[src/rtl/pipe_pkg.sv]
// rtl/pipe_pkg.sv - shared types, constants and helpers for the IF/ID stage
package pipe_pkg;

    localparam int XLEN_DEF    = 32;
    localparam int INSTR_W_DEF = 32;

    localparam logic [31:0] NOP = 32'h0;

    typedef struct packed {
        logic [XLEN_DEF-1:0]    pc;
        logic [INSTR_W_DEF-1:0] instr;
    } if_id_entry_t;

    function automatic int clog2(input int value);
        int result;
        result = 0;
        for (int v = value - 1; v > 0; v = v >> 1) begin
            result = result + 1;
        end
        return result;
    endfunction

endpackage

[src/rtl/sat_counter.sv]
// rtl/sat_counter.sv - up counter that sticks at all-ones instead of wrapping
module sat_counter #(
    parameter int CNT_W = 16
) (
    input  logic             clk_i,
    input  logic             rst_n_i,
    input  logic             inc_i,
    input  logic             clr_i,
    output logic [CNT_W-1:0] cnt_o
);

    always_ff @(posedge clk_i or negedge rst_n_i) begin
        if (!rst_n_i) begin
            cnt_o <= '0;
        end else if (clr_i) begin
            cnt_o <= '0;
        end else if (inc_i && (cnt_o != {CNT_W{1'b1}})) begin
            cnt_o <= cnt_o + 1'b1;
        end
    end

endmodule

[src/rtl/if_id_stage_buf.sv]
// rtl/if_id_stage_buf.sv - in-order IF/ID buffer with handshakes, stall, flush and perf counters
module if_id_stage_buf
    import pipe_pkg::*;
#(
    parameter int                 XLEN      = 32,
    parameter int                 INSTR_W   = 32,
    parameter int                 DEPTH     = 2,
    parameter logic [INSTR_W-1:0] NOP_INSTR = INSTR_W'(NOP),
    parameter int                 CNT_W     = 16
) (
    input  logic                    clk_i,
    input  logic                    rst_n_i,
    input  logic                    in_valid_i,
    output logic                    in_ready_o,
    input  logic [XLEN-1:0]         pc_i,
    input  logic [INSTR_W-1:0]      instr_i,
    output logic                    out_valid_o,
    input  logic                    out_ready_i,
    output logic [XLEN-1:0]         pc_o,
    output logic [INSTR_W-1:0]      instr_o,
    input  logic                    stall_i,
    input  logic                    flush_i,
    output logic [clog2(DEPTH):0]   count_o,
    output logic [CNT_W-1:0]        stall_cnt_o,
    output logic [CNT_W-1:0]        flush_cnt_o
);

    localparam int PTR_W = clog2(DEPTH);
    localparam int OCC_W = PTR_W + 1;

    // Same layout as if_id_entry_t, sized by this instance's widths.
    typedef struct packed {
        logic [XLEN-1:0]    pc;
        logic [INSTR_W-1:0] instr;
    } entry_t;

    entry_t             mem [DEPTH];
    logic [PTR_W-1:0]   rd_ptr;
    logic [PTR_W-1:0]   wr_ptr;
    logic [OCC_W-1:0]   count;
    logic [XLEN-1:0]    last_pc;
    logic               full;
    logic               push;
    logic               pop;

    assign full        = (count == OCC_W'(DEPTH));
    assign out_valid_o = (count != '0);
    // Ready depends only on registered state and flush, never on out_ready_i.
    assign in_ready_o  = !full && !flush_i;
    assign push        = in_valid_i && in_ready_o;
    assign pop         = out_valid_o && out_ready_i && !stall_i;
    assign count_o     = count;

    assign pc_o    = out_valid_o ? mem[rd_ptr].pc    : last_pc;
    assign instr_o = out_valid_o ? mem[rd_ptr].instr : NOP_INSTR;

    // Storage carries no reset; entries are only read while counted valid.
    always_ff @(posedge clk_i) begin
        if (push) begin
            mem[wr_ptr] <= '{pc: pc_i, instr: instr_i};
        end
    end

    always_ff @(posedge clk_i or negedge rst_n_i) begin
        if (!rst_n_i) begin
            rd_ptr  <= '0;
            wr_ptr  <= '0;
            count   <= '0;
            last_pc <= '0;
        end else if (flush_i) begin
            rd_ptr  <= '0;
            wr_ptr  <= '0;
            count   <= '0;
            last_pc <= pc_i;
        end else begin
            if (push) begin
                wr_ptr <= wr_ptr + 1'b1;
            end
            if (pop) begin
                rd_ptr  <= rd_ptr + 1'b1;
                last_pc <= mem[rd_ptr].pc;
            end
            case ({push, pop})
                2'b10:   count <= count + 1'b1;
                2'b01:   count <= count - 1'b1;
                default: count <= count;
            endcase
        end
    end

    sat_counter #(.CNT_W(CNT_W)) u_stall_cnt (
        .clk_i   (clk_i),
        .rst_n_i (rst_n_i),
        .inc_i   (stall_i && out_valid_o),
        .clr_i   (1'b0),
        .cnt_o   (stall_cnt_o)
    );

    sat_counter #(.CNT_W(CNT_W)) u_flush_cnt (
        .clk_i   (clk_i),
        .rst_n_i (rst_n_i),
        .inc_i   (flush_i),
        .clr_i   (1'b0),
        .cnt_o   (flush_cnt_o)
    );

endmodule

[config.mk]
export PLATFORM = ihp-sg13g2
export DESIGN_NAME = if_id_stage_buf
export DESIGN_NICKNAME = d
export VERILOG_FILES = /design/src/rtl/pipe_pkg.sv /design/src/rtl/sat_counter.sv /design/src/rtl/if_id_stage_buf.sv
export SDC_FILE = /design/constraint.sdc
export NUM_CORES = 1
export LEC_CHECK = 0
export ABC_AREA = 1
export ABC_CLOCK_PERIOD_IN_PS = 1900
export BUFFER_PORTS_ARGS = -buffer_cell sg13g2_buf_4
export CORE_MARGIN = 22
export CORE_UTILIZATION = 45
export DETAILED_ROUTE_END_ITERATION = 10
export MAX_ROUTING_LAYER = Metal4
export PLACE_DENSITY = 0.68
export SETUP_SLACK_MARGIN = 0.4
export SYNTH_ARGS = -nofsm -noshare
export SYNTH_HDL_FRONTEND = slang
export SYNTH_SLANG_ARGS = --single-unit
[constraint.sdc]
create_clock -name clk_i -period 1.9 [get_ports clk_i]
set_input_delay 0.38 -clock clk_i [delete_from_list [all_inputs] [get_ports clk_i]]
set_output_delay 0.38 -clock clk_i [all_outputs]
set_load 0.01 [all_outputs]
# == Word-level counts from Yosys, hierarchy flattened ==
# Memory sizes are Yosys's and may differ from the RTL's.
# Index checks and enable logic that the tools add are counted.
# totals
ram_bits,128
regBits,68
word_cells,44
inputBits,70
n_memories,1
out_inout_bits,100
# op_classes
n_reduce_logical,14
addsub,6
muxes,12
eq_ne,5
# mem_list
name,depth,width,read_ports,rd_ports_with_merged_regs,write_ports,line,rtl
mem,2,64,1,0,1,if_id_stage_buf.sv:37,entry_t mem [DEPTH];
# ops
op,count
two-way mux 32 bit,4
"adder 16 x 1 -> 16 bit, second input constant",2
"!= test 16 bit, second input constant",2
logical AND 1 bit,7
two-way mux 1 bit,6
nonzero test 2 bit,3
"equality test 2 bit, second input constant",2
case mux 2 bit (2 select lines),1
zero test 1 bit,3
nonzero test 3 bit,1
"adder 1 bit, second input constant",2
"adder 2 x 1 -> 2 bit, second input constant",1
"equality test 2 x 1 -> 1 bit, second input constant",1
two-way mux 2 bit,1
"subtractor 2 x 1 -> 2 bit, second input constant",1

# == Longest topological paths before layout ==
# Gate-level depths: netlist (run 1).
# depth
depth_word,7
mapped_depth,16
depth_no_buf,14

# == Hierarchy ==
# Synthesis (run 1) repeated with hierarchy kept, for this count alone.
# hier_totals
hier_cells,1231
area_unflattened_um2,18361.7
# modules_own_cells
mod,seq_area_each_um2,instances,area_each_um2,cells_each
if_id_stage_buf,8034.2,1,14976.1,973
sat_counter,783.8,2,1692.8,129

# == Worst setup path after synthesis (run 1) ==
# Ideal clock, no wire load.
# synth_path
path_kind,flip-flop to flip-flop
startpoint,register u_stall_cnt.cnt_o[0]
endpoint,register u_stall_cnt.cnt_o[5]
n_path_buf,2
setup_time_ns,0.118
path_slack_ns,0.230
synth_period_minus_slack_ns,1.670
t_arrival_ns,1.551
required_ns,1.782
path_stages_with_launch,17
cell_sequence,dfrbpq_1 nand2_2 nor2b_2 nand2_1 nor2b_2 nand3_1 nor2b_2 nand2_1 nor2b_1 nand2_2 nor3_2 nand3_1 buf_2 nand2_2 buf_4 nand2_1 nand2_1
# synth_between
elab_chain_cells,2
word_cells_on_any_way,3
classes_between,add/sub (1); eq/ne (1); reduce/logical (1)
# synth_rtl
element,line,rtl
from (decl),sat_counter.sv:9,output logic [CNT_W-1:0] cnt_o
from (signal assigned),sat_counter.sv:18,cnt_o <= cnt_o + 1'b1;
branches (longest 2 deep; another with adder 16 x 1 -> 16 bit),n/a,
# Several ways; the timed one is not identified.
# A chain may end at the register's enable or synchronous reset.

# == Final worst setup path (run 1) ==
# layout_path
startpoint,register u_stall_cnt.cnt_o[1]
endpoint,register u_stall_cnt.cnt_o[6]
# Same word-level chain as after synthesis.

==> impl_metrics.tcl, run 1 <==
set metrics [dict create \
    critPathSlowestCell "sg13g2_dfrbpq_2" \
    worst_hold_slack_ps 201.5 \
    timing.critical_path.mode_cell "sg13g2_nand2_2" \
    biggest_area_contributors_in_the_synthesized_netlist "sg13g2_dfrbpq_1 (55%), sg13g2_o21ai_1 (14%), sg13g2_nand2_1 (11%)" \
    n_antenna_cell 0 \
    global_route_wire_length_before_repair_mm 56.87 \
    synth_largest_area_cell "sg13g2_dfrbpq_1" \
    critical_path.max_fanout 5 \
    placedInstanceArea_sq_um 21410 \
    n_fill_cell 1848 \
    timing_max_transition_violations_final 0 \
    synthesis.yosys.warnings 1 \
    viasPerCell 5.204 \
    synth_top_cell_area_share_pct 54.98 \
    cts.hold.buffers_added 0 \
    setup.worst_path.start "u_stall_cnt.cnt_o[1]$_DFFE_PN0P_" \
    initial_core_utilization_pct 46.04 \
    cts.clk_slew.worst_paths_ps 30 \
    hold_path.class "in -> reg" \
    maxSlewHeadroom_pct 90.16 \
    taps 0 \
    timing.critical_path.slowest_cell_delay_ps 190 \
    clkLatencyLatePin_ps 370 \
    worst_slack_ps 293.7 \
    cellLeakagePower_nw 1012 \
    grt_remaining_overflow 0 \
    timing.final.crit_share_pct 84.54 \
    finalHoldViolCount 0 \
    place.port_buffers 169 \
    areaGrowthSynthToFinish_pct 44.07 \
    synth_cells 1139 \
    synth_seq_area_share_pct 54.98 \
    tritoncts_clock_tree "done" \
    rows 51 \
    holdPathStages 3 \
    gp_congestion 0.6889 \
    worstSetupStartpointType "flip-flop" \
    clock-skew-final_ps 6.720 \
    dp_worst_setup_slack_ps 99.02 \
    topmost_layer_with_routed_signal_wires "Metal4" \
    post-dp-hpwl_mm 27.07 \
    total_number_of_vias 8649 \
    crit_required_ps 2150 \
    final_setup_violation_count 0 \
    detail_route.wirelength.metal2_mm 20.06 \
    failed_checks "max-fanout violations" \
    timing_worst_slew_pin_value_ps 246.6 \
    core-area_sq_um 37940 \
    yosys_register_bits 196 \
    setup.worst_path.end_class "flip-flop" \
    ctsLongestPathBuffers 3 \
    final_nets 1728 \
    initialDrtViolationCount 355 \
    syn-mean-instance-area_sq_um 15.33 \
    worstPathCellList "nand2_2 -> nor2b_2 -> nand2_2 -> nor2b_2 -> nand3_1 -> nor2b_2 -> nand2_2 -> nor2b_2 -> nand2_2 -> nor3_2 -> nand3_1 -> nand2_2 -> buf_8 -> nand2_2 -> nand2_1" \
    clock_sink_count 196 \
    vdd.ir_drop.worst_mv 15.37 \
    setup_total_negative_slack_ps 0 \
    combined_global_route_utilization_of_all_metal_layers_pct 11.40 \
    fmax_ghz 0.6226 \
    cp.arrival_ps 1860 \
    floorplan.die_area_sq_um 58080 \
    number_of_global_route_vias_before_repair 8783 \
    drc_errors 0 \
    crit-reg2reg-launch "u_stall_cnt.cnt_o[1]$_DFFE_PN0P_" \
    post_route_cells_drive_above_1_share_pct 23.71 \
    grt_max_degree 17 \
    layout.cells.most_common "sg13g2_o21ai_1" \
    clock_tree.htree_level_count 5 \
    final_cell_mix "sg13g2_o21ai_1 (266), sg13g2_nand2_1 (245), sg13g2_dfrbpq_1 (186)" \
    numCtsBuffers 49 \
    fin_crit_ps 1606 \
    initial_antenna_violation_count 0 \
    holdCritStartpoint "instr_i[28]" \
    die_width_um 241.0 \
    rr_worst_depth 15 \
    cell_pwr_density_nw_per_um2 602.0 \
    route.detailed.wl_per_inst_um 22.09 \
    drv_fanout 1 \
    timing.max_cap.violations 0 \
    stdcell_area_sq_um 25160 \
    routed-wl-metal3_mm 15.84 \
    rsz0062_at_grt "yes" \
    top_level_ports 170 \
    outcome "complete, but fails checks" \
    cts.root.buffer_cell "sg13g2_buf_8" \
    chipHeight_um 241.0 \
    unique_masters_post_synth 23 \
    ant_nets 0 \
    detail_route.first_pass.iterations 4 \
    critical_path_class "reg -> reg" \
    mappedNetlistArea_sq_um 17470 \
    wire_length_on_metal4_um 814 \
    wirelength_mm 36.71 \
]
-- area by class of cell --
class | count | area, sq um | area share (%)
sequential | 196 | 9620 | 38.23
multi-input combinational | 717 | 6673 | 26.52
timing repair buffer | 415 | 5568 | 22.13
clock buffer | 51 | 1519 | 6.035
tie | 128 | 929.0 | 3.692
inverter | 151 | 831.0 | 3.303
clock inverter | 4 | 21.77 | 0.08653
-- metal layers --
layer   GRT usage (%)  up-vias
Metal3          12.85      145
Metal1              -     4737
Metal2          20.89     3767
Metal4        0.06764        0
Metal5              -        -
-- power by group --
group / switching (mW) / internal (mW) / total [mW]
registers: 0.386 / 7.21 / 7.60
logic: 1.78 / 1.99 / 3.77
clock network: 1.26 / 2.52 / 3.77
-- per-stage QoR --
| step | std cells | utilization, % | total power, mW |
|---|---|---|---|
| CTS | 1642 | 64.93 | 14.98 |
| detailed placement | 1503 | 56.43 | 10.58 |
| global placement | 1503 | 56.43 | 10.49 |
| global route | 1662 | 66.32 | 15.84 |
| floorplan | 1266 | - | 9.170 |
| finish | 1662 | 66.32 | 15.15 |
-- critical path, delay by kind of cell (launching register included) --
family	cells	cell delay, ps
simple gates	14	1190
buf+inv	1	110
flops	1	190
-- Yosys cell counts --
cell and n:
sg13g2_nand2_1 276, sg13g2_o21ai_1 266, sg13g2_dfrbpq_1 196, sg13g2_inv_1 151, sg13g2_buf_1 66, sg13g2_nand3_1 50
sg13g2_a21oi_1 39, sg13g2_mux2_1 32, sg13g2_nor2_1 10, sg13g2_xnor2_1 10, sg13g2_xor2_1 9, sg13g2_nor2b_1 8
sg13g2_nand2_2 5, sg13g2_nor3_2 4, sg13g2_buf_2 3, sg13g2_buf_4 3, sg13g2_nor2b_2 3, sg13g2_buf_8 2
sg13g2_nand4_1 2, sg13g2_nand3b_1 1, sg13g2_nor2_2 1, sg13g2_nor3_1 1, sg13g2_tiehi 1
-- repair_timing --
| action | in CTS | in global routing |
|---|---|---|
| gates resized for setup | 138 | 69 |
| pin swaps | 30 | 21 |
| setup endpoints to repair | 100 | 206 |
| setup buffers | 84 | 20 |
-- final timing paths --
path | end | slack [ps]
setup / recovery | u_stall_cnt.cnt_o[6]$_DFFE_PN0P_ | 290
hold / removal | mem[0][28]$_DFFE_PP_ | 200
setup reg to reg | u_stall_cnt.cnt_o[6]$_DFFE_PN0P_ | 290
hold reg to reg | mem[0][43]$_DFFE_PP_ | 290
max in group asynchronous | u_flush_cnt.cnt_o[0]$_DFFE_PN0P_ | 1120
min in group asynchronous | last_pc[8]$_DFFE_PN0P_ | 250
-- kinds of logic after synthesis --
family / share of synthesized area [%]
other: 0.04155
flip-flops: 54.98
multiplexers: 3.324
XOR/XNOR: 1.579
AO/OA/AOI/OAI: 15.84
buffers and inverters: 8.124
AND/OR/NAND/NOR: 16.11
-- state kept, by name, summed over array words and instances (netlist names) --
register	count
count_o	2
last_pc	32
mem	128
rd_ptr	1
u_flush_cnt.cnt_o	16
u_stall_cnt.cnt_o	16
wr_ptr	1
Power figures use the tool's default switching activity.
==> run 2: changes to the inputs <==
Settings changed: ABC_AREA 1 to 0, ABC_CLOCK_PERIOD_IN_PS 1900 to 1500, PLACE_DENSITY 0.68 to 0.69.
Clock period 1.9 ns to 1.5 ns, I/O delays scaled along.
==> run 2 against run 1 <==
Against the previous run:
- the flow finishes with violations (max-fanout violations, negative setup slack)
- worst hold slack lost 78 ps
- non-clock buffer count down 96
- largest power group unchanged
- clock-buffer cell count unchanged
- largest cell class unchanged
==> impl_metrics.tcl, run 2 <==
set metrics [dict create \
    yosys_register_bits 196 \
    drc_errors 0 \
    total_number_of_vias 6586 \
    drv_fanout 1 \
    synth_largest_area_cell "sg13g2_dfrbpq_1" \
    netlist_top_cells_count "sg13g2_mux2_1 (261), sg13g2_dfrbpq_1 (196), sg13g2_a21oi_1 (47), sg13g2_nand2_1 (47), sg13g2_nand2b_1 (37)" \
    viasPerCell 5.511 \
    synth_cells 742 \
    taps 0 \
    layout.cells.most_common "sg13g2_mux2_1" \
    post_route_cells_drive_above_1_share_pct 34.06 \
    hold_path.class "in -> reg" \
    clkLatencyLatePin_ps 370 \
    timing_max_transition_violations_final 0 \
    power.share.switching_pct 19.07 \
    initial_core_utilization_pct 45.38 \
    finalHoldViolCount 0 \
    die_width_um 238.2 \
    cellLeakagePower_nw 1029 \
    unique_masters_post_synth 31 \
    number_of_global_route_vias_before_repair 7404 \
    ant_nets 0 \
    areaGrowthSynthToFinish_pct 51.65 \
    synth_top_cell_area_share_pct 56.59 \
    grt_remaining_overflow 0 \
    maxSlewHeadroom_pct 89.25 \
    setup.worst_path.end_class "output pin" \
    outcome "complete, but fails checks" \
    timing.max_cap.violations 0 \
    cell_internal_pwr_mw 14.31 \
    detail_route.first_pass.iterations 4 \
    grt_max_degree 17 \
    tritoncts_clock_tree "done" \
    dp_worst_setup_slack_ps -5.571 \
    clock-skew-final_ps 6.895 \
    top_level_ports 170 \
    final_nets 1261 \
    timing_worst_slew_pin_value_ps 269.5 \
    final_cell_mix "sg13g2_mux2_1 (259), sg13g2_dfrbpq_1 (184), sg13g2_buf_4 (135)" \
    cts.clk_slew.worst_paths_ps 30 \
    core-area_sq_um 37380 \
    place.port_buffers 169 \
    timing.final.crit_share_pct 100.5 \
    cp.arrival_ps 1210 \
    net-switching-power_mw 3.371 \
    combined_global_route_utilization_of_all_metal_layers_pct 10.94 \
    initial_antenna_violation_count 0 \
    p_comb_share_pct 20.4 \
    vdd.ir_drop.worst_mv 16.10 \
    post-dp-hpwl_mm 24.42 \
    clock_tree.htree_level_count 5 \
    syn-mean-instance-area_sq_um 22.87 \
    top_register "mem" \
    critical_path_class "reg -> out" \
    floorplan.die_area_sq_um 56730 \
    n_antenna_cell 0 \
    final_core_utilization_pct 68.83 \
    failed_checks "max-fanout violations, negative setup slack" \
    reg.largest.list "mem: 128 flops, last_pc: 32 flops" \
    largest_register_ffs 128 \
    mappedNetlistArea_sq_um 16970 \
    synth_seq_area_share_pct 56.59 \
    biggest_area_contributors_in_the_synthesized_netlist "sg13g2_dfrbpq_1 (57%), sg13g2_mux2_1 (28%), sg13g2_a21oi_1 (2.5%)" \
    synthesis.yosys.warnings 1 \
    power_frac_seq_pct 52.7 \
    gp_congestion 0.6963 \
    global_route_wire_length_before_repair_mm 52.08 \
    initialDrtViolationCount 253 \
    clock_power_share_pct 27.0 \
    clock_sink_count 196 \
    numCtsBuffers 49 \
    route.detailed.wl_per_inst_um 29.22 \
    timing.critical_path.slowest_cell_delay_ps 210 \
    worstSetupStartpointType "flip-flop" \
    ctsLongestPathBuffers 3 \
    yosys_most_used_dff "sg13g2_dfrbpq_1" \
    setup_total_negative_slack_ps -18.20 \
    critical_path.max_fanout 8 \
    fmax_ghz 0.6633 \
    rsz0062_at_grt "yes" \
    cts.root.buffer_cell "sg13g2_buf_8" \
    crit_required_ps 1200 \
    final_setup_violation_count 5 \
    chipHeight_um 238.2 \
    rows 51 \
    worst_slack_ps -7.592 \
    yosysMostFrequentCell "sg13g2_mux2_1" \
    wirelength_mm 34.92 \
    fin_crit_ps 1508 \
    critPathSlowestCell "sg13g2_dfrbpq_2" \
    cell_pwr_density_nw_per_um2 687.1 \
    worstPathCellList "buf_8 -> buf_16 -> buf_16 -> buf_2 -> nand2b_1 -> a21oi_2 -> buf_8" \
]
run 2: cell types whose count changed after synthesis, sizes merged, moves of 3 or more:
cell	before	now
nor2b	11	3
nand2b	0	37
nand3	50	16
nand2	281	48
nor4	0	9
nor2	11	21
o21ai	266	4
inv	151	11
a21oi	39	47
and2	0	4
or2	0	3
mux2	32	262
buf	74	48
run 2: per-stage QoR:
step | hold WS [ps] | area, sq um | std cells | power [mW]
floorplan | 281.8 | 18040 | 869 | 10.85
global placement | 284.4 | 20890 | 1080 | 12.05
detailed placement | 288.5 | 20890 | 1080 | 12.11
CTS | 100.5 | 24810 | 1175 | 17.50
global route | 87.54 | 25730 | 1195 | 18.35
finish | 123.2 | 25730 | 1195 | 17.68
run 2: critical path, delay by kind of cell, from the launching register on:
family	cells	cell delay (ps)
buffers and inverters	5	450
flip-flops	1	210
AND/OR/NAND/NOR	1	100
AO/OA/AOI/OAI	1	90
run 2: per-layer routing:
metal	up-vias	wire length (um)	global-route usage (%)
Metal4	0	376	0
Metal3	61	15540	12.83
Metal1	3546	-	-
Metal2	2979	19000	19.44
Metal5	-	0	-
run 2: logic make-up (layout without fill, tap and decap cells):
group           after synthesis  after routing  synth area share, %
mux                         262            262                28.03
flops                       196            196                56.59
simple gates                156            156                8.042
buf+inv                      59            385                3.133
compound gates               52             52                2.791
xor+xnor                     16             16                1.369
other cells                   1            128              0.04278
run 2: power by group through the flow:
stage	sequential (mW)	clock [mW]	combinational, mW
2_1_floorplan	9.20	0	1.65
3_3_place_gp	9.32	0	2.73
3_5_place_dp	9.35	0	2.76
4_1_cts	9.29	4.83	3.37
5_1_grt	9.42	5.06	3.87
6_report	9.31	4.77	3.60
run 2: final timing paths:
check,slack (ps),startpoint,to,cells past startpoint
min in group asynchronous,150,rst_n_i,u_flush_cnt.cnt_o[13]$_DFFE_PN0P_,1
max,-8,rd_ptr$_DFFE_PN0P_,instr_o[27],7
max reg2reg,140,count_o[1]$_DFFE_PN0P_,mem[0][13]$_DFFE_PP_,11
max in group asynchronous,960,rst_n_i,last_pc[9]$_DFFE_PN0P_,3
min,120,instr_i[17],mem[1][17]$_DFFE_PP_,2
min reg2reg,290,u_flush_cnt.cnt_o[12]$_DFFE_PN0P_,u_flush_cnt.cnt_o[12]$_DFFE_PN0P_,1
run 2: repair_timing:
item                       CTS  global route
setup buffers               40            20
setup endpoints to repair  240           262
hold buffers                 0             0
pin swaps                   39            27
resized for setup          212            86
run 2: final cells by class:
class,instances,area (sq um)
fillers,1548,11650
flip-flops and latches,196,9624
multi-input cells,486,7178
repair buffers,319,6396
clock buffers,51,1519
tie cells,128,929.0
inverters,11,63.50
clock inverters,4,21.77
